### src/rtl/mem_arbiter_if.sv
// mem_arbiter_if
//   Bundles every signal the arbiter exchanges with the iCache, the dCache and
//   the shared main-memory port.
//   slave  : arbiter view (takes cache misses and memory responses, drives
//            fills, write-back status and the memory request)
//   master : environment view (caches plus memory)
//   Ports:
//     ic_req/ic_addr              iCache miss request and address
//     ic_fill_data/ic_fill_rdy    line returned to the iCache, one-cycle valid
//     dc_req/dc_addr              dCache miss request and address
//     dc_evict/_addr/_data        dirty victim to write back before the fill
//     dc_wb_done                  one-cycle pulse, write-back accepted
//     dc_fill_data/dc_fill_rdy    line returned to the dCache, one-cycle valid
//     mem_req/we/addr/wdata       memory transaction request
//     mem_rdata/mem_rdy           memory completion and read data
//     owner                       00 idle, 01 iCache, 10 dCache
interface mem_arbiter_if #(
  parameter int ADDR_WIDTH = 32,
  parameter int LINE_WIDTH = 128
);
  logic                  ic_req;
  logic [ADDR_WIDTH-1:0] ic_addr;
  logic [LINE_WIDTH-1:0] ic_fill_data;
  logic                  ic_fill_rdy;

  logic                  dc_req;
  logic [ADDR_WIDTH-1:0] dc_addr;
  logic                  dc_evict;
  logic [ADDR_WIDTH-1:0] dc_evict_addr;
  logic [LINE_WIDTH-1:0] dc_evict_data;
  logic                  dc_wb_done;
  logic [LINE_WIDTH-1:0] dc_fill_data;
  logic                  dc_fill_rdy;

  logic                  mem_req;
  logic                  mem_we;
  logic [ADDR_WIDTH-1:0] mem_addr;
  logic [LINE_WIDTH-1:0] mem_wdata;
  logic [LINE_WIDTH-1:0] mem_rdata;
  logic                  mem_rdy;

  logic [1:0]            owner;

  modport slave (
    input  ic_req, ic_addr,
    input  dc_req, dc_addr, dc_evict, dc_evict_addr, dc_evict_data,
    input  mem_rdata, mem_rdy,
    output ic_fill_data, ic_fill_rdy,
    output dc_wb_done, dc_fill_data, dc_fill_rdy,
    output mem_req, mem_we, mem_addr, mem_wdata,
    output owner
  );

  modport master (
    output ic_req, ic_addr,
    output dc_req, dc_addr, dc_evict, dc_evict_addr, dc_evict_data,
    output mem_rdata, mem_rdy,
    input  ic_fill_data, ic_fill_rdy,
    input  dc_wb_done, dc_fill_data, dc_fill_rdy,
    input  mem_req, mem_we, mem_addr, mem_wdata,
    input  owner
  );
endinterface

### src/rtl/mem_arbiter.sv
// mem_arbiter
//   Shares the line-wide main-memory port between the iCache fill path and
//   the dCache fill/write-back path. Round-robin between the two caches; a
//   dirty dCache miss writes the victim back, idles the memory request for
//   one cycle, then reads the fill line. Every output is a flop.
//   Ports:
//     clk    system clock, all logic on the rising edge
//     reset  synchronous active-high reset
//     bus    mem_arbiter_if.slave (cache requests, fills, memory handshake)
//
//   state | meaning
//   IDLE  | no transaction; arbitrate pending misses
//   I_RD  | reading the iCache fill line
//   D_WB  | writing the dirty dCache victim
//   D_GAP | one cycle with mem_req low between write-back and fill read
//   D_RD  | reading the dCache fill line
//   RESP  | owner's fill_rdy pulse; back to IDLE next cycle
module mem_arbiter #(
  parameter int ADDR_WIDTH  = 32,
  parameter int LINE_WIDTH  = 128,
  parameter int OFFSET_BITS = 4
) (
  input  logic         clk,
  input  logic         reset,
  mem_arbiter_if.slave bus
);

  typedef enum logic [2:0] {
    IDLE  = 3'd0,
    I_RD  = 3'd1,
    D_WB  = 3'd2,
    D_GAP = 3'd3,
    D_RD  = 3'd4,
    RESP  = 3'd5
  } state_t;

  localparam logic [1:0] OWN_NONE = 2'b00;
  localparam logic [1:0] OWN_IC   = 2'b01;
  localparam logic [1:0] OWN_DC   = 2'b10;

  // last_grant: 0 = iCache served last, 1 = dCache served last
  localparam logic GRANT_IC = 1'b0;
  localparam logic GRANT_DC = 1'b1;

  state_t                state, state_n;
  logic                  last_grant, last_grant_n;
  logic [ADDR_WIDTH-1:0] miss_addr, miss_addr_n;
  logic [ADDR_WIDTH-1:0] mem_addr, mem_addr_n;
  logic [LINE_WIDTH-1:0] mem_wdata, mem_wdata_n;
  logic [LINE_WIDTH-1:0] ic_fill_data, ic_fill_data_n;
  logic [LINE_WIDTH-1:0] dc_fill_data, dc_fill_data_n;
  logic                  mem_req, mem_req_n;
  logic                  mem_we, mem_we_n;
  logic                  ic_fill_rdy, ic_fill_rdy_n;
  logic                  dc_fill_rdy, dc_fill_rdy_n;
  logic                  dc_wb_done, dc_wb_done_n;
  logic [1:0]            owner, owner_n;
  logic                  grant_ic, grant_dc;

  function automatic logic [ADDR_WIDTH-1:0] line_align(input logic [ADDR_WIDTH-1:0] a);
    return {a[ADDR_WIDTH-1:OFFSET_BITS], {OFFSET_BITS{1'b0}}};
  endfunction

  always_ff @(posedge clk) begin
    if (reset) begin
      state        <= IDLE;
      last_grant   <= GRANT_IC;
      miss_addr    <= '0;
      mem_addr     <= '0;
      mem_wdata    <= '0;
      ic_fill_data <= '0;
      dc_fill_data <= '0;
      mem_req      <= 1'b0;
      mem_we       <= 1'b0;
      ic_fill_rdy  <= 1'b0;
      dc_fill_rdy  <= 1'b0;
      dc_wb_done   <= 1'b0;
      owner        <= OWN_NONE;
    end else begin
      state        <= state_n;
      last_grant   <= last_grant_n;
      miss_addr    <= miss_addr_n;
      mem_addr     <= mem_addr_n;
      mem_wdata    <= mem_wdata_n;
      ic_fill_data <= ic_fill_data_n;
      dc_fill_data <= dc_fill_data_n;
      mem_req      <= mem_req_n;
      mem_we       <= mem_we_n;
      ic_fill_rdy  <= ic_fill_rdy_n;
      dc_fill_rdy  <= dc_fill_rdy_n;
      dc_wb_done   <= dc_wb_done_n;
      owner        <= owner_n;
    end
  end

  // Next-state logic also produces the next value of every output so the
  // outputs come straight from flops and line up with the state they describe.
  always_comb begin
    state_n        = state;
    last_grant_n   = last_grant;
    miss_addr_n    = miss_addr;
    mem_addr_n     = mem_addr;
    mem_wdata_n    = mem_wdata;
    ic_fill_data_n = ic_fill_data;
    dc_fill_data_n = dc_fill_data;
    mem_req_n      = 1'b0;
    mem_we_n       = 1'b0;
    ic_fill_rdy_n  = 1'b0;
    dc_fill_rdy_n  = 1'b0;
    dc_wb_done_n   = 1'b0;
    owner_n        = owner;

    // On a tie the side that was not served last wins.
    grant_ic = bus.ic_req && (!bus.dc_req || (last_grant == GRANT_DC));
    grant_dc = bus.dc_req && !grant_ic;

    case (state)
      IDLE: begin
        owner_n = OWN_NONE;
        if (grant_ic) begin
          state_n      = I_RD;
          last_grant_n = GRANT_IC;
          owner_n      = OWN_IC;
          mem_addr_n   = line_align(bus.ic_addr);
          mem_req_n    = 1'b1;
        end else if (grant_dc) begin
          last_grant_n = GRANT_DC;
          owner_n      = OWN_DC;
          miss_addr_n  = line_align(bus.dc_addr);
          mem_req_n    = 1'b1;
          if (bus.dc_evict) begin
            state_n     = D_WB;
            mem_we_n    = 1'b1;
            mem_addr_n  = line_align(bus.dc_evict_addr);
            mem_wdata_n = bus.dc_evict_data;
          end else begin
            state_n    = D_RD;
            mem_addr_n = line_align(bus.dc_addr);
          end
        end
      end
      I_RD: begin
        mem_req_n = 1'b1;
        if (bus.mem_rdy) begin
          state_n        = RESP;
          mem_req_n      = 1'b0;
          ic_fill_data_n = bus.mem_rdata;
          ic_fill_rdy_n  = 1'b1;
        end
      end
      D_WB: begin
        mem_req_n = 1'b1;
        mem_we_n  = 1'b1;
        if (bus.mem_rdy) begin
          state_n      = D_GAP;
          mem_req_n    = 1'b0;
          mem_we_n     = 1'b0;
          dc_wb_done_n = 1'b1;
          // Fill address is presented during the gap so it is already stable
          // when mem_req rises again.
          mem_addr_n   = miss_addr;
        end
      end
      D_GAP: begin
        state_n   = D_RD;
        mem_req_n = 1'b1;
      end
      D_RD: begin
        mem_req_n = 1'b1;
        if (bus.mem_rdy) begin
          state_n        = RESP;
          mem_req_n      = 1'b0;
          dc_fill_data_n = bus.mem_rdata;
          dc_fill_rdy_n  = 1'b1;
        end
      end
      RESP: begin
        state_n = IDLE;
        owner_n = OWN_NONE;
      end
      default: begin
        state_n = IDLE;
        owner_n = OWN_NONE;
      end
    endcase
  end

  assign bus.mem_req      = mem_req;
  assign bus.mem_we       = mem_we;
  assign bus.mem_addr     = mem_addr;
  assign bus.mem_wdata    = mem_wdata;
  assign bus.ic_fill_data = ic_fill_data;
  assign bus.ic_fill_rdy  = ic_fill_rdy;
  assign bus.dc_fill_data = dc_fill_data;
  assign bus.dc_fill_rdy  = dc_fill_rdy;
  assign bus.dc_wb_done   = dc_wb_done;
  assign bus.owner        = owner;

endmodule

### src/flat_wrapper.sv
// flat-port wrapper written by rule: the top's interface ports become plain ports
module mem_arbiter_flat 
#(
  parameter int ADDR_WIDTH  = 32,
  parameter int LINE_WIDTH  = 128,
  parameter int OFFSET_BITS = 4
)
  (clk, reset, bus_ic_req, bus_ic_addr, bus_dc_req, bus_dc_addr, bus_dc_evict, bus_dc_evict_addr, bus_dc_evict_data, bus_mem_rdata, bus_mem_rdy, bus_ic_fill_data, bus_ic_fill_rdy, bus_dc_wb_done, bus_dc_fill_data, bus_dc_fill_rdy, bus_mem_req, bus_mem_we, bus_mem_addr, bus_mem_wdata, bus_owner);
  mem_arbiter_if #(.ADDR_WIDTH(ADDR_WIDTH), .LINE_WIDTH(LINE_WIDTH)) bus_i ();
  input  logic clk;
  input  logic reset;
  input wire logic [$bits(bus_i.ic_req)-1:0] bus_ic_req;
  input wire logic [$bits(bus_i.ic_addr)-1:0] bus_ic_addr;
  input wire logic [$bits(bus_i.dc_req)-1:0] bus_dc_req;
  input wire logic [$bits(bus_i.dc_addr)-1:0] bus_dc_addr;
  input wire logic [$bits(bus_i.dc_evict)-1:0] bus_dc_evict;
  input wire logic [$bits(bus_i.dc_evict_addr)-1:0] bus_dc_evict_addr;
  input wire logic [$bits(bus_i.dc_evict_data)-1:0] bus_dc_evict_data;
  input wire logic [$bits(bus_i.mem_rdata)-1:0] bus_mem_rdata;
  input wire logic [$bits(bus_i.mem_rdy)-1:0] bus_mem_rdy;
  output wire logic [$bits(bus_i.ic_fill_data)-1:0] bus_ic_fill_data;
  output wire logic [$bits(bus_i.ic_fill_rdy)-1:0] bus_ic_fill_rdy;
  output wire logic [$bits(bus_i.dc_wb_done)-1:0] bus_dc_wb_done;
  output wire logic [$bits(bus_i.dc_fill_data)-1:0] bus_dc_fill_data;
  output wire logic [$bits(bus_i.dc_fill_rdy)-1:0] bus_dc_fill_rdy;
  output wire logic [$bits(bus_i.mem_req)-1:0] bus_mem_req;
  output wire logic [$bits(bus_i.mem_we)-1:0] bus_mem_we;
  output wire logic [$bits(bus_i.mem_addr)-1:0] bus_mem_addr;
  output wire logic [$bits(bus_i.mem_wdata)-1:0] bus_mem_wdata;
  output wire logic [$bits(bus_i.owner)-1:0] bus_owner;
  assign bus_i.ic_req = bus_ic_req;
  assign bus_i.ic_addr = bus_ic_addr;
  assign bus_i.dc_req = bus_dc_req;
  assign bus_i.dc_addr = bus_dc_addr;
  assign bus_i.dc_evict = bus_dc_evict;
  assign bus_i.dc_evict_addr = bus_dc_evict_addr;
  assign bus_i.dc_evict_data = bus_dc_evict_data;
  assign bus_i.mem_rdata = bus_mem_rdata;
  assign bus_i.mem_rdy = bus_mem_rdy;
  assign bus_ic_fill_data = bus_i.ic_fill_data;
  assign bus_ic_fill_rdy = bus_i.ic_fill_rdy;
  assign bus_dc_wb_done = bus_i.dc_wb_done;
  assign bus_dc_fill_data = bus_i.dc_fill_data;
  assign bus_dc_fill_rdy = bus_i.dc_fill_rdy;
  assign bus_mem_req = bus_i.mem_req;
  assign bus_mem_we = bus_i.mem_we;
  assign bus_mem_addr = bus_i.mem_addr;
  assign bus_mem_wdata = bus_i.mem_wdata;
  assign bus_owner = bus_i.owner;
  mem_arbiter #(.ADDR_WIDTH(ADDR_WIDTH), .LINE_WIDTH(LINE_WIDTH), .OFFSET_BITS(OFFSET_BITS)) u_core (.clk(clk), .reset(reset), .bus(bus_i));
endmodule
### config.mk
export PLATFORM = ihp-sg13g2
export DESIGN_NAME = mem_arbiter_flat
export DESIGN_NICKNAME = d
export VERILOG_FILES = /design/src/rtl/mem_arbiter_if.sv /design/src/rtl/mem_arbiter.sv /design/src/flat_wrapper.sv
export SDC_FILE = /design/constraint.sdc
export NUM_CORES = 1
export LEC_CHECK = 0
export BUFFER_PORTS_ARGS = -buffer_cell sg13g2_buf_4
export CAP_MARGIN = 10
export CORE_MARGIN = 20
export CORE_UTILIZATION = 30
export DETAILED_ROUTE_END_ITERATION = 10
export GPL_ROUTABILITY_DRIVEN = 0
export HOLD_SLACK_MARGIN = 0.03
export PLACE_DENSITY = 0.51
export SYNTH_ARGS = -nofsm -noshare
export SYNTH_HDL_FRONTEND = slang
export SYNTH_SLANG_ARGS = --single-unit
### constraint.sdc
create_clock -name clk -period 2.1 [get_ports clk]
set_clock_uncertainty 0.1 [all_clocks]
set_input_delay 0.21 -clock clk [delete_from_list [all_inputs] [get_ports clk]]
set_output_delay 0.21 -clock clk [all_outputs]
set_load 0.005 [all_outputs]
### ihp-sg13g2_excerpts/config.mk
# From ihp-sg13g2/config.mk (excerpt)
# A value set with ?= is a default, which the design's own settings replace.
export DONT_USE_CELLS += \
sg13g2_lgcp_1 \
sg13g2_sighold \
sg13g2_slgcp_1 \
sg13g2_dfrbp_2
export IO_PLACER_V ?= Metal2
export IO_PLACER_H ?= Metal3
export CORE_MARGIN ?= 17.5
export PLACE_DENSITY ?= 0.65
export MIN_ROUTING_LAYER    ?= Metal2
export MAX_ROUTING_LAYER    ?= Metal5
### ihp-sg13g2_excerpts/tech.lef
# From ihp-sg13g2/lef/sg13g2_tech.lef (excerpt)
LAYER Metal1
  TYPE ROUTING ;
  DIRECTION HORIZONTAL ;
  PITCH 0.42 ;
  WIDTH 0.16 ;
END Metal1
LAYER Metal2
  TYPE ROUTING ;
  DIRECTION VERTICAL ;
  PITCH 0.48 ;
  WIDTH 0.20 ;
END Metal2
LAYER Metal3
  TYPE ROUTING ;
  DIRECTION HORIZONTAL ;
  PITCH 0.42 ;
  WIDTH 0.20 ;
END Metal3
LAYER Metal4
  TYPE ROUTING ;
  DIRECTION VERTICAL ;
  PITCH 0.48 ;
  WIDTH 0.20 ;
END Metal4
LAYER Metal5
  TYPE ROUTING ;
  DIRECTION HORIZONTAL ;
  PITCH 0.42 ;
  WIDTH 0.20 ;
END Metal5
# From ihp-sg13g2/lef/sg13g2_stdcell.lef (excerpt)
SITE CoreSite
  CLASS CORE ;
  SIZE 0.48 BY 3.78 ;
END CoreSite
### ihp-sg13g2_excerpts/setRC.tcl
# From ihp-sg13g2/setRC.tcl (excerpt)
# kohm/um and pF/um, for estimates until the routed wires are extracted.
set_layer_rc -layer Metal2 -resistance 2.53519E-03 -capacitance 1.69121E-04
set_layer_rc -layer Metal3 -resistance 1.54329E-03 -capacitance 1.82832E-04
set_layer_rc -layer Metal4 -resistance 6.31424E-04 -capacitance 1.66454E-04
set_layer_rc -layer Metal5 -resistance 6.84051E-04 -capacitance 8.57431E-05
set_wire_rc -signal -resistance 2.07259E-03 -capacitance 1.73072E-04
set_wire_rc -clock -resistance 2.48603E-03 -capacitance 1.44812E-04
### ihp-sg13g2_excerpts/cells.lib
/* Excerpt of the cell library that the flow read, with its values unchanged. It holds, for a
   selection of cell families, the type with the most total area after synthesis of the first run.
   It also covers part of the worst setup path after layout of the first run. Some of that path's
   arcs have their delay table, with only the index points near the path's slews and loads. Where
   several tables fit an arc's edges, the slowest sets its delay; tables that set no delay on this
   path are left out. The other tables are samples, cut to their first index points. Other cells,
   attributes and tables are omitted. */
/* ihp-sg13g2/lib/sg13g2_stdcell_typ_1p20V_25C.lib */
library (sg13g2_stdcell_typ_1p20V_25C) {
  delay_model : table_lookup;
  capacitive_load_unit (1,pf);
  leakage_power_unit : "1pW";
  time_unit : "1ns";
  voltage_unit : "1V";
  nom_temperature : 25;
  nom_voltage : 1.2;
  operating_conditions (sg13g2_stdcell_typ_1p20V_25C) {
    process : 1;
    temperature : 25;
    voltage : 1.2;
  }
  lu_table_template (TIMING_DELAY_7x7ds1) {
    variable_1 : input_net_transition;
    variable_2 : total_output_net_capacitance;
  }
  power_lut_template (passive_POWER_7x1ds1) {
    variable_1 : input_transition_time;
  }
  cell (sg13g2_a21oi_1) {
    area : 9.072;
    cell_leakage_power : 114.477;
    pin (Y) {
      direction : "output";
      function : "!((A1*A2)+B1)";
    }
    pin (A1) {
      direction : "input";
      capacitance : 0.00301392;
      rise_capacitance : 0.00298592;
      fall_capacitance : 0.00304192;
    }
    pin (A2) {
      direction : "input";
      capacitance : 0.00304949;
      rise_capacitance : 0.00309582;
      fall_capacitance : 0.00300316;
    }
    pin (B1) {
      direction : "input";
      capacitance : 0.00287829;
      rise_capacitance : 0.0029488;
      fall_capacitance : 0.00280779;
    }
  }
  cell (sg13g2_a221oi_1) {
    area : 14.5152;
    pin (Y) {
      direction : "output";
      function : "!((A1*A2)+(B1*B2)+C1)";
      timing () {
        related_pin : "B1";
        timing_sense : negative_unate;
        timing_type : combinational;
        when : "(A1 * !A2 * B2 * !C1)";
        cell_rise (TIMING_DELAY_7x7ds1) {
          index_1 ("0.0186, 0.0966");
          index_2 ("0.001, 0.0234, 0.039");
          values ( \
            "0.0954356, 0.296232, 0.433787", \
            "0.122105, 0.32595, 0.464102" \
          );
        }
      }
    }
    pin (A1) {
      direction : "input";
      capacitance : 0.00296655;
      rise_capacitance : 0.00294125;
      fall_capacitance : 0.00299185;
    }
    pin (A2) {
      direction : "input";
      capacitance : 0.00300247;
      rise_capacitance : 0.00305076;
      fall_capacitance : 0.00295419;
    }
    pin (B1) {
      direction : "input";
      capacitance : 0.00292453;
      rise_capacitance : 0.00291621;
      fall_capacitance : 0.00293285;
    }
    pin (B2) {
      direction : "input";
      capacitance : 0.00302059;
      rise_capacitance : 0.00308525;
      fall_capacitance : 0.00295594;
    }
    pin (C1) {
      direction : "input";
      capacitance : 0.0028559;
      rise_capacitance : 0.00293337;
      fall_capacitance : 0.00277843;
    }
  }
  cell (sg13g2_buf_4) {
    area : 14.5152;
    pin (X) {
      direction : "output";
      function : "A";
      timing () {
        related_pin : "A";
        timing_sense : positive_unate;
        timing_type : combinational;
        cell_rise (TIMING_DELAY_7x7ds1) {
          index_1 ("0.0186, 0.0966");
          index_2 ("0.001, 0.0936");
          values ( \
            "0.0708627, 0.146472", \
            "0.112562, 0.189354" \
          );
        }
      }
    }
    pin (A) {
      direction : "input";
      capacitance : 0.00370215;
      rise_capacitance : 0.0038592;
      fall_capacitance : 0.00354511;
    }
  }
  cell (sg13g2_dfrbpq_1) {
    area : 48.9888;
    cell_leakage_power : 510.516;
    pin (Q) {
      direction : "output";
      function : "IQ";
    }
    pin (CLK) {
      direction : "input";
      capacitance : 0.00276968;
      rise_capacitance : 0.00296935;
      fall_capacitance : 0.00253673;
      internal_power () {
        rise_power (passive_POWER_7x1ds1) {
          index_1 ("0.0186, 0.0966");
          values ( \
            "0.0110468, 0.0106605" \
          );
        }
      }
    }
    pin (D) {
      direction : "input";
      capacitance : 0.00141962;
      rise_capacitance : 0.00140953;
      fall_capacitance : 0.00142972;
    }
    pin (RESET_B) {
      direction : "input";
      capacitance : 0.00508666;
      rise_capacitance : 0.00509659;
      fall_capacitance : 0.00507838;
    }
    ff (IQ,IQN) {
      clear : "RESET_B'";
      clocked_on : "CLK";
      next_state : "D";
    }
  }
  cell (sg13g2_inv_1) {
    area : 5.4432;
    pin (Y) {
      direction : "output";
      function : "!(A)";
      timing () {
        related_pin : "A";
        timing_sense : negative_unate;
        timing_type : combinational;
        cell_fall (TIMING_DELAY_7x7ds1) {
          index_1 ("0.0186, 0.0966, 0.174");
          index_2 ("0.001, 0.0234");
          values ( \
            "0.0198838, 0.0721482", \
            "0.0396842, 0.11785", \
            "0.0504068, 0.151895" \
          );
        }
      }
    }
    pin (A) {
      direction : "input";
      capacitance : 0.00286745;
      rise_capacitance : 0.0029192;
      fall_capacitance : 0.00281571;
    }
  }
  cell (sg13g2_mux2_1) {
    area : 18.144;
    cell_leakage_power : 246.339;
    pin (X) {
      direction : "output";
      function : "(!S*A0)+(S*A1)";
    }
    pin (A0) {
      direction : "input";
      capacitance : 0.00278055;
      rise_capacitance : 0.00282301;
      fall_capacitance : 0.00273808;
    }
    pin (A1) {
      direction : "input";
      capacitance : 0.00288461;
      rise_capacitance : 0.0029269;
      fall_capacitance : 0.00284232;
    }
    pin (S) {
      direction : "input";
      capacitance : 0.00505031;
      rise_capacitance : 0.00509659;
      fall_capacitance : 0.00500403;
    }
  }
  cell (sg13g2_nand2_1) {
    area : 7.2576;
    cell_leakage_power : 81.2456;
    pin (Y) {
      direction : "output";
      function : "!(A*B)";
      timing () {
        related_pin : "B";
        timing_sense : negative_unate;
        timing_type : combinational;
        cell_fall (TIMING_DELAY_7x7ds1) {
          index_1 ("0.0186, 0.0966, 0.174");
          index_2 ("0.001, 0.0234, 0.039");
          values ( \
            "0.0350609, 0.128175, 0.191859", \
            "0.0596944, 0.16506, 0.229528", \
            "0.0739712, 0.196359, 0.264002" \
          );
        }
      }
    }
    pin (A) {
      direction : "input";
      capacitance : 0.00288593;
      rise_capacitance : 0.00292764;
      fall_capacitance : 0.00284422;
    }
    pin (B) {
      direction : "input";
      capacitance : 0.00297812;
      rise_capacitance : 0.00309603;
      fall_capacitance : 0.0028602;
    }
  }
}
=== The excerpt's cells in the synthesized netlist of the first run ===
{| class="wikitable"
|+ Instances and area
! cell type !! count !! area (um2)
|-
| dfrbpq_1 || 451 || 22093.9
|-
| nand2_1 || 745 || 5406.9
|-
| a21oi_1 || 336 || 3048.2
|-
| mux2_1 || 57 || 1034.2
|-
| buf_4 || 37 || 537.1
|-
| a221oi_1 || 30 || 435.5
|-
| inv_1 || 33 || 179.6
|-
| types not in the excerpt (28) || 409 || 5094.8
|-
| all cells || 2098 || 37830.2
|}

=== Worst setup path after layout of the first run, arc by arc ===
With extracted wires. A load is pins plus wire; the timer also models wire resistance, so a delay can differ from the table's value at that load.

* Path type: in2reg
* Input arrival: 0.2100 ns

{| class="wikitable"
|+ Arcs
! cell type !! timing arc !! edge in and out !! wire delay to the input (ns) !! slew at the input (ns) !! load (pF) !! cell delay (ns) !! output arrival (ns)
|-
| dlygate4sd3_1 || A->X || rise->rise || 0.0001 || 0.0002 || 0.0116 || 0.3724 || 0.5825
|-
| buf_4 || A->X || rise->rise || 0.0002 || 0.0661 || 0.0280 || 0.1182 || 0.7009
|-
| inv_1 || A->Y || rise->fall || 0.0007 || 0.0447 || 0.0038 || 0.0341 || 0.7357
|-
| o21ai_1 || A2->Y || fall->rise || 0.0000 || 0.0226 || 0.0242 || 0.2236 || 0.9593
|-
| buf_2 || A->X || rise->rise || 0.0002 || 0.2632 || 0.0526 || 0.2198 || 1.1792
|-
| buf_1 || A->X || rise->rise || 0.0023 || 0.1154 || 0.0539 || 0.2389 || 1.4205
|-
| mux2_1 || S->X || rise->rise || 0.0008 || 0.2239 || 0.0056 || 0.1627 || 1.5840
|-
| nand2_1 || B->Y || rise->fall || 0.0001 || 0.0408 || 0.0042 || 0.0557 || 1.6397
|-
| a221oi_1 || B1->Y || fall->rise || 0.0000 || 0.0580 || 0.0040 || 0.1361 || 1.7758
|}

* Data arrival time: 1.7758 ns
* Data required time: 2.1865 ns
* Slack: 0.4106 ns

==> results of run 1 <==
[stage by stage]
| stage | hold slack, ps | setup WS (ps) | cells | util |
|---|---|---|---|---|
| after global placement | 189 | 438 | 3404 | 0.417 |
| after global routing | 41.5 | 243 | 3792 | 0.487 |
| final | 94.8 | 411 | 3792 | 0.487 |
| after detailed placement | 192 | 411 | 3404 | 0.417 |
| after floorplan | 178 | 831 | 2551 | - |
| after CTS | 32.0 | 372 | 3792 | 0.487 |
[sequential cells by signal, indices dropped and copies added (netlist names), 2 cells and up]
register and cells:
u_core.bus.ic_fill_data 128, u_core.bus.dc_fill_data 128, u_core.miss_addr 28, u_core.state 3
u_core.bus.mem_wdata 128, u_core.bus.mem_addr 28, u_core.bus.owner 2
[layer usage]
metal | up-vias | global-route usage
Metal5 | - | 0
Metal4 | 0 | 0.00173
Metal3 | 217 | 0.172
Metal2 | 8714 | 0.224
Metal1 | 10200 | -
[cells by family after synthesis]
group           Yosys count
xor+xnor                  2
mux                      57
simple gates            893
buf+inv                 211
compound gates          482
flops                   451
other cells               2
[cell usage in the layout, fill, tap and decap left out, types with 9 or more instances in the layout]
cell type,Yosys,routed
nor2_1,10,10
tiehi,1,451
nand2_1,745,745
a21oi_2,110,110
mux2_1,57,57
a221oi_1,30,30
nand2_2,111,111
buf_16,12,82
buf_8,17,9
buf_4,37,768
buf_1,72,223
inv_1,33,33
a21oi_1,336,336
dfrbpq_1,451,451
dlygate4sd3_1,0,306
buf_2,40,31
[where the power goes]
| group | internal [W] | switching (W) |
|---|---|---|
| sequential | 0.0127 | 0.000287 |
| combinational | 0.00193 | 0.00186 |
| clock | 0.00567 | 0.00279 |
| total | 0.0203 | 0.00494 |
[final timing paths]
kind                                                  from                                  endpoint  slack, ps
hold reg to reg   u_core.bus.dc_fill_data[17]$_SDFFE_PP0P_  u_core.bus.dc_fill_data[17]$_SDFFE_PP0P_        200
setup reg to reg              u_core.state[1]$_SDFFE_PP0P_  u_core.bus.dc_fill_data[53]$_SDFFE_PP0P_        410
setup / recovery                                bus_dc_req      u_core.bus.mem_addr[31]$_SDFFE_PP0P_        410
hold / removal                             bus_ic_addr[27]      u_core.bus.mem_addr[27]$_SDFFE_PP0P_         90
[critical path, stage by stage]
cell and delay [ps]:
dlygate4sd3_1 370, buf_4 120, inv_1 30, o21ai_1 220, buf_2 220, buf_1 240
mux2_1 160, nand2_1 60, a221oi_1 140
[cell type report]
class | instances | area share
multi-input combinational | 1434 | 0.217
sequential | 451 | 0.364
tie | 455 | 0.0544
clock buffer | 82 | 0.0613
inverter | 33 | 0.00296
timing repair buffer | 1337 | 0.301
==> run_results.csv, run 1 <==
group,metric,value,unit
cts,clkSinkCount,451,
synth,avgSynthCellArea,18.0,µm²
finish,multi_input_area,13200,µm²
outcome,run_status,"finished, violations left",
synth,ys_top_cells_by_count,"nand2_1 (745), dfrbpq_1 (451), a21oi_1 (336)",
global_routing,grt.total_usage,0.0984,
global_routing,grt_pass1_wl,171000,µm
cts,clock_latency,330,ps
synth,synth_flop_cell,"dfrbpq_1",
placement,dpl_cell_area,52000,µm²
synth,synthesis.instances,2098,
timing,finalSetupViolCount,0,
routing,wl_metal4,1870,µm
finish,stdcell_area,60700,µm²
timing,fin_setup_tns,0,ps
critical_path,crit_required,2190,ps
routing,detail-route-antenna-nets,0,
routing,via_per_inst,5.04,
timing,drv_fanout,1,
placement,port_buffers,764,
global_routing,grt_pass1_vias,21000,
cts,htree_levels,4,
timing,period_needed,1690,ps
critical_path,endpoint_kind,"flip-flop",
outcome,violations,"max-fanout violations",
floorplan,rows,93,
cts,cts.repair.resized,0,
floorplan,start_util,0.303,
floorplan,io_pins,781,
routing,wl_metal3,58400,µm
floorplan,die_x,395,µm
critical_path,critPathArrivalTime,1780,ps
power_and_ir_drop,powerDensity,415,nW/µm²
global_routing,antenna_found_initial,0,
routing,drc,0,
finish,ff_latch_area,22100,µm²
cts,holdBufCountCts,306,
routing,firstDrtPassIters,4,
finish,syn2layout_area_growth,60.5,%
cts,cts_buffer_depth,3,
synth,netlist_area,37800,µm²
synth,synth_top_area_share,0.584,
synth,ys_seq_elements,451,
flow_run,max_cap_violations,0,
finish,fin_nets,4144,
timing,hold_violations,0,
routing,drt_wl_total,120000,µm
floorplan,dieArea,156000,µm²
routing,top_layer,"Metal4",
power_and_ir_drop,power.leakage,4510,nW
cts,cts_tree,"done",
timing,fmax,592,MHz
placement,dp_hpwl,100000,µm
cts,cts-root-buf,"buf_16",
timing,fin_crit_sh,0.804,
cts,clk_pin_slew_worst_paths,20,ps
synth,synth_warnings,1,
synth,synth_cell_type_count,35,
routing,vias,19100,
synth,synth_xor_area_frac,0.000767,
cts,post-cts-setup-buffer-count,0,
power_and_ir_drop,ir_worst_vdd,17.7,mV
routing,wire_per_inst,31.7,µm
synth,yosys.area_share.simple,0.184,
floorplan,tap_cells,0,
synth,synth_comb_area_leader,"simple AND/OR/NAND/NOR gates",
timing,rsz0062_at_grt,"false",
power_and_ir_drop,totalPowerFinal,0.0252,W
floorplan,coreArea,125000,µm²
timing,relSlewSlack,0.868,
timing,worst_pin_slew,331,ps
synth,synthMuxAreaShare,0.0273,
critical_path,r2r_cells,7,
finish,antennaDiodeCount,0,
synth,synth_compound_area_frac,0.136,
synth,ys_seq_area_frac,0.584,
routing,wirelength_metal2,59800,µm
cts,cts_buffers,74,
critical_path,worstSetupPathType,"in -> reg",
floorplan,die_h,395,µm
global_routing,grt_max_degree,17,
min_path,hold_class,"in -> reg",
finish,fillerInstances,7146,
global_routing,overflow,0,
synth,synth.most_common_cell,"nand2_1",
min_path,holdPathStages,4,
routing,first_iter_violations,844,
synth,synth_area_leader_cell,"dfrbpq_1",
critical_path,start_kind,"input port",
synth,yosys-top-cells-area,"dfrbpq_1 (58%), nand2_1 (14%), a21oi_1 (8.1%), a21oi_2 (4.2%), nand2_2 (3.2%)",
timing,final_max_slew_viol_count,0,
critical_path,cp_max_fo,8,
finish,drive_above_1_share,0.294,
Note: power is estimated with default switching activity, not from simulation.
==> run 2: changes to the inputs <==
Settings changed: PLACE_DENSITY 0.51 to 0.53.
Clock period 2.1 ns to 1.5 ns, I/O delays scaled along.
==> run 2 against run 1 <==
Net effect:
- the run still ends with max-fanout violations unresolved
- flip-flop and latch count unchanged
- worst hold slack better by 34 ps
- via count up 1.1%
- register-to-register slack worse by 310 ps
- final area up 1.5%
- non-clock buffer count up 42
==> run_results.csv, run 2 (synthesis results as in run 1) <==
group,metric,value,unit
outcome,run_status,"finished, violations left",
outcome,violations,"max-fanout violations",
critical_path,crit_required,1600,ps
critical_path,start_kind,"flip-flop",
floorplan,dieArea,156000,µm²
min_path,holdPathStages,5,
finish,stdcell_area,61700,µm²
power_and_ir_drop,ir_worst_vdd,36.5,mV
placement,dpl_cell_area,52700,µm²
routing,drt_wl_total,121000,µm
timing,worst_pin_slew,275,ps
floorplan,io_pins,781,
cts,cts_buffer_depth,3,
global_routing,grt_max_degree,17,
critical_path,worstSetupPathType,"reg -> reg",
critical_path,reg2reg_slack,100,ps
floorplan,die_h,395,µm
finish,fillerInstances,7101,
cts,clkSinkCount,451,
finish,final_cell_mix,"buf_4 (781), nand2_1 (745), dfrbpq_1 (451), tiehi (451), a21oi_1 (336)",
global_routing,grtUsagemetal4,0.00248,
critical_path,critical-path-slowest-cell,"dfrbpq_1",
routing,via_per_inst,5.03,
power_and_ir_drop,powerDensity,577,nW/µm²
cts,clock_latency,330,ps
power_and_ir_drop,totalPowerFinal,0.0356,W
finish,drive_above_1_share,0.307,
routing,firstDrtPassIters,5,
finish,fin_util,0.494,
routing,first_iter_violations,977,
routing,wirelength_metal2,61700,µm
finish,multi_input_area,13200,µm²
cts,cts_buffers,74,
floorplan,start_util,0.303,
critical_path,critPathArrivalTime,1500,ps
timing,relSlewSlack,0.890,
critical_path,r2r_cells,8,
global_routing,antenna_found_initial,0,
critical_path,cp_slowest_stage_delay,220,ps
placement,dp_hpwl,101000,µm
global_routing,metal3_usage,0.169,
finish,top_regs,"u_core.bus.dc_fill_data (128), u_core.bus.ic_fill_data (128), u_core.bus.mem_wdata (128)",
floorplan,die_x,395,µm
cts,cts_tree,"done",
cts,htree_levels,4,
critical_path,reg2reg_to,"u_core.bus.mem_wdata[75]$_SDFFE_PP0P_",
min_path,hold_end,"u_core.bus.mem_addr[16]$_SDFFE_PP0P_",
cts,clk_pin_slew_worst_paths,30,ps
timing,fmax,713,MHz
global_routing,overflow,0,
routing,detail-route-antenna-nets,0,
global_routing,use_metal2,0.231,
global_routing,grt_pass1_wl,173000,µm
routing,wl_metal3,57300,µm
floorplan,tap_cells,0,
timing,hold-worst-slack,129,ps
global_routing,gr-max-usage-layer,"Metal2",
min_path,hold_class,"in -> reg",
routing,wl_metal4,2210,µm
routing,drc,0,
timing,finalSetupViolCount,0,
finish,syn2layout_area_growth,63.0,%
timing,drv_fanout,1,
timing,hold_violations,0,
timing,final_max_slew_viol_count,0,
finish,final_common_cell,"buf_4",
critical_path,crit_chain,"nor3_2 > and3_2 > and2_2 > buf_16 > buf_4 > buf_2 > nand2_2 > a21oi_2",
global_routing,grt_pass1_vias,21000,
cts,cts-root-buf,"buf_16",
floorplan,rows,93,
finish,antennaDiodeCount,0,
flow_run,max_cap_violations,0,
min_path,worstHoldStart,"bus_dc_evict_addr[16]",
timing,period_needed,1400,ps
timing,fin_crit_sh,0.935,
critical_path,r2r-start,"u_core.state[1]$_SDFFE_PP0P_",
critical_path,endpoint_kind,"flip-flop",
global_routing,grt.total_usage,0.0991,
finish,fin_nets,4186,
routing,wire_per_inst,31.6,µm
floorplan,coreArea,125000,µm²
routing,vias,19300,
finish,ff_latch_area,22100,µm²
placement,port_buffers,764,
power_and_ir_drop,power.leakage,4470,nW
critical_path,cp_max_fo,8,
run 2: cell types whose count changed in the layout (fill, tap and decap cells not counted), sizes merged:
cell | before | now
dlygate4sd3 | 306 | 317
buf | 1113 | 1144
run 2: power breakdown:
| group | internal [W] | switching, W |
|---|---|---|
| clock network | 0.00793 | 0.00389 |
| registers | 0.0177 | 0.000401 |
| logic | 0.00293 | 0.00267 |
run 2: timing repair:
item,CTS,global route
pin swaps,0,2
hold endpoints to repair,444,0
gates resized for setup,1,18
setup buffers,0,2
setup endpoints to repair,19,99
hold buffers,317,0
run 2: area by class of cell:
type / count / share of cell area
clock buffers: 82 / 0.0603
multi-input cells: 1434 / 0.214
repair buffers: 1379 / 0.311
flip-flops and latches: 451 / 0.358
tie cells: 455 / 0.0536
inverters: 33 / 0.00291
run 2: worst max path at each step:
stage | depth (start not counted) | slack (ps) | end | from
after global placement | 8 | 20 | u_core.bus.mem_wdata[44]$_SDFFE_PP0P_ | u_core.state[1]$_SDFFE_PP0P_
after floorplan | 10 | 230 | u_core.bus.mem_wdata[100]$_SDFFE_PP0P_ | u_core.state[2]$_SDFFE_PP0P_
final | 8 | 100 | u_core.bus.mem_wdata[75]$_SDFFE_PP0P_ | u_core.state[1]$_SDFFE_PP0P_
after global routing | 8 | -5 | u_core.bus.mem_wdata[75]$_SDFFE_PP0P_ | u_core.state[1]$_SDFFE_PP0P_
after detailed placement | 7 | -10 | u_core.bus.mem_wdata[91]$_SDFFE_PP0P_ | u_core.state[1]$_SDFFE_PP0P_
after CTS | 8 | 20 | u_core.bus.mem_wdata[73]$_SDFFE_PP0P_ | u_core.state[1]$_SDFFE_PP0P_
run 2: metal layers:
metal / share of wire / up-vias
Metal3: 0.47 / 238
Metal2: 0.51 / 8812
Metal4: 0.018 / 2
Metal5: 0.00012 / -
Metal1: - / 10200
run 2: critical path: cells and delay by family, from the launching register on:
family	cells	cell delay (ps)
buffers and inverters	3	360
DFF	1	220
AOI/OAI and AO/OA	1	60
and+or+nand+nor	4	530
run 2: stage by stage:
step,setup slack [ps],setup TNS (ps),cells
global placement,20.2,0,3431
CTS,17.4,0,3832
global route,-5.28,-6.84,3834
finish,97.2,0,3834
detailed placement,-10.3,-68.0,3433
floorplan,231,0,2551
==> run 3: changes to the inputs <==
Settings changed: CORE_MARGIN 20 to 22, CORE_UTILIZATION 30 to 46, PLACE_DENSITY 0.53 to 0.77.
==> run 3 against run 2 <==
Net effect:
- the flow still finishes with violations (max-fanout violations)
- worst hold slack better by 24 ps
- highest routed layer unchanged
- final area is essentially flat
- first-iteration DRC count increased by 61%
- critical path type is now in -> reg
- largest power group unchanged
- critical path depth rose by 2
- clock power about the same
==> run_results.csv, run 3 (synthesis results as in run 1) <==
group,metric,value,unit
timing,rsz0062_at_grt,"true",
critical_path,reg2reg_to,"u_core.bus.mem_wdata[36]$_SDFFE_PP0P_",
finish,multi_input_area,13200,µm²
power_and_ir_drop,ir_worst_vdd,14.4,mV
global_routing,grt_pass1_wl,183000,µm
routing,drt_wl_total,129000,µm
finish,finalNonFillerCells,3839,
outcome,violations,"max-fanout violations",
routing,wire_per_inst,33.7,µm
floorplan,start_util,0.466,
finish,stdcell_area,61700,µm²
timing,fmax,673,MHz
routing,first_iter_violations,1576,
cts,cts-root-buf,"buf_16",
outcome,run_status,"finished, violations left",
flow_run,max_cap_violations,0,
timing,period_needed,1490,ps
min_path,hold_class,"in -> reg",
critical_path,start_kind,"input port",
floorplan,dieArea,109000,µm²
finish,syn2layout_area_growth,63.1,%
timing,finalSetupViolCount,0,
finish,fin_util,0.759,
global_routing,grt_pass1_vias,21800,
floorplan,rows,75,
finish,fin_nets,4190,
critical_path,crit_required,1570,ps
finish,final_cell_mix,"buf_4 (784), nand2_1 (745), dfrbpq_1 (451), tiehi (451), a21oi_1 (334)",
cts,clkSinkCount,451,
placement,port_buffers,764,
routing,vias,21500,
routing,drc,0,
critical_path,endpoint_kind,"flip-flop",
routing,via_per_inst,5.59,
placement,dp_slack,-52.4,ps
routing,firstDrtPassIters,7,
placement,dp_cells,3436,
critical_path,cp_max_fo,8,
timing,final_max_slew_viol_count,0,
finish,top_regs,"u_core.bus.dc_fill_data (128), u_core.bus.ic_fill_data (128), u_core.bus.mem_wdata (128)",
floorplan,die_h,331,µm
timing,drv_fanout,1,
critical_path,r2r-start,"u_core.state[0]$_SDFFE_PP0P_",
global_routing,overflow,0,
cts,cts_buffers,74,
floorplan,io_pins,781,
power_and_ir_drop,powerDensity,581,nW/µm²
critical_path,worstSetupPathType,"in -> reg",
cts,cts_tree,"done",
cts,clk_pin_slew_worst_paths,20,ps
cts,htree_levels,4,
timing,relSlewSlack,0.874,
finish,fillerInstances,3095,
floorplan,tap_cells,0,
timing,setup_ws,13.8,ps
critical_path,startpoint,"bus_dc_req",
floorplan,coreArea,81200,µm²
timing,worst_pin_slew,317,ps
placement,dp_hpwl,92700,µm
power_and_ir_drop,power.leakage,1870,nW
critical_path,crit_chain,"dlygate4sd3_1 > buf_4 > inv_1 > o21ai_1 > buf_2 > buf_2 > buf_2 > mux2_1 > nand2_1 > a221oi_1",
finish,ff_latch_area,22100,µm²
global_routing,grt_max_degree,17,
placement,dpl_cell_area,52600,µm²
timing,fin_setup_tns,0,ps
critical_path,critical-path-slowest-cell,"dlygate4sd3_1",
critical_path,crit_path_end,"u_core.bus.mem_addr[31]$_SDFFE_PP0P_",
critical_path,critical_path.most_common_cell,"buf_2",
finish,final_common_cell,"buf_4",
cts,clock_latency,320,ps
routing,detail-route-antenna-nets,0,
timing,fin_crit_sh,0.991,
critical_path,r2r_cells,8,
timing,hold_violations,0,
critical_path,critPathArrivalTime,1560,ps
critical_path,cp_slowest_stage_delay,380,ps
global_routing,antenna_found_initial,1,
critical_path,reg2reg_slack,80,ps
global_routing,grt.total_usage,0.150,
finish,drive_above_1_share,0.310,
floorplan,die_x,331,µm
cts,cts_buffer_depth,3,
## run 3: cell types whose count changed in the layout (fill, tap and decap cells not counted), moves of 2 or more
cell | previous run | this run
a21oi_1 | 336 | 334
a21oi_2 | 110 | 112
buf_1 | 193 | 190
buf_2 | 60 | 66
buf_4 | 781 | 784
## run 3: power breakdown
group | switching, W | total, W | internal (W)
combinational | 0.00283 | 0.00579 | 0.00296
sequential | 0.000420 | 0.0182 | 0.0177
clock | 0.00392 | 0.0119 | 0.00794
total | 0.00718 | 0.0358 | 0.0286
## run 3: layer usage
| metal | vias to the layer above | GRT usage | share of wire | wire length, µm |
|---|---|---|---|---|
| Metal2 | 10200 | 0.380 | 0.52 | 66700 |
| Metal3 | 960 | 0.217 | 0.41 | 53200 |
| Metal4 | 6 | 0.0208 | 0.071 | 9190 |
| Metal1 | 10300 | - | - | - |
| Metal5 | - | 0.000819 | 0.0016 | 201 |
## run 3: cell type report
class | count | share of cell area
diodes | 1 | 0.0000882
clock buffers | 82 | 0.0603
inverters | 33 | 0.00291
multi-input cells | 1434 | 0.214
flip-flops and latches | 451 | 0.358
tie cells | 455 | 0.0535
repair buffers | 1383 | 0.311
## run 3: through the flow
step,hold WS (ps),power [W]
global route,115,0.0367
detailed placement,192,0.0232
CTS,75.7,0.0355
finish,153,0.0358
global placement,187,0.0230
floorplan,149,0.0206
## run 3: timing repair
action                                 CTS  global route
setup buffers                            0             3
endpoints found under the hold margin  445             0
gates resized for setup                  2            35
hold buffers                           317             0
pin swaps                                0             4
setup endpoints to repair                9           223
cloned                                   0             0
## run 3: how the worst min path moves through the flow
stage                                                   from                                        to  slack [ps]  depth (start not counted)
floorplan                             bus_dc_evict_data[100]    u_core.bus.mem_wdata[100]$_SDFFE_PP0P_         150                          2
detailed placement  u_core.bus.dc_fill_data[44]$_SDFFE_PP0P_  u_core.bus.dc_fill_data[44]$_SDFFE_PP0P_         190                          2
global route                           bus_dc_evict_addr[16]      u_core.bus.mem_addr[16]$_SDFFE_PP0P_         120                          5
global placement           u_core.miss_addr[25]$_SDFFE_PP0P_         u_core.miss_addr[25]$_SDFFE_PP0P_         190                          2
finish                                  bus_dc_evict_addr[9]       u_core.bus.mem_addr[9]$_SDFFE_PP0P_         150                          5
CTS                                    bus_dc_evict_addr[16]      u_core.bus.mem_addr[16]$_SDFFE_PP0P_          80                          5
## run 3: worst max-delay path, delay by kind of cell
| family | cells | cell delay, ps |
|---|---|---|
| buffers and inverters | 6 | 950 |
| AOI/OAI and AO/OA | 2 | 230 |
| muxes | 1 | 150 |
| and+or+nand+nor | 1 | 70 |
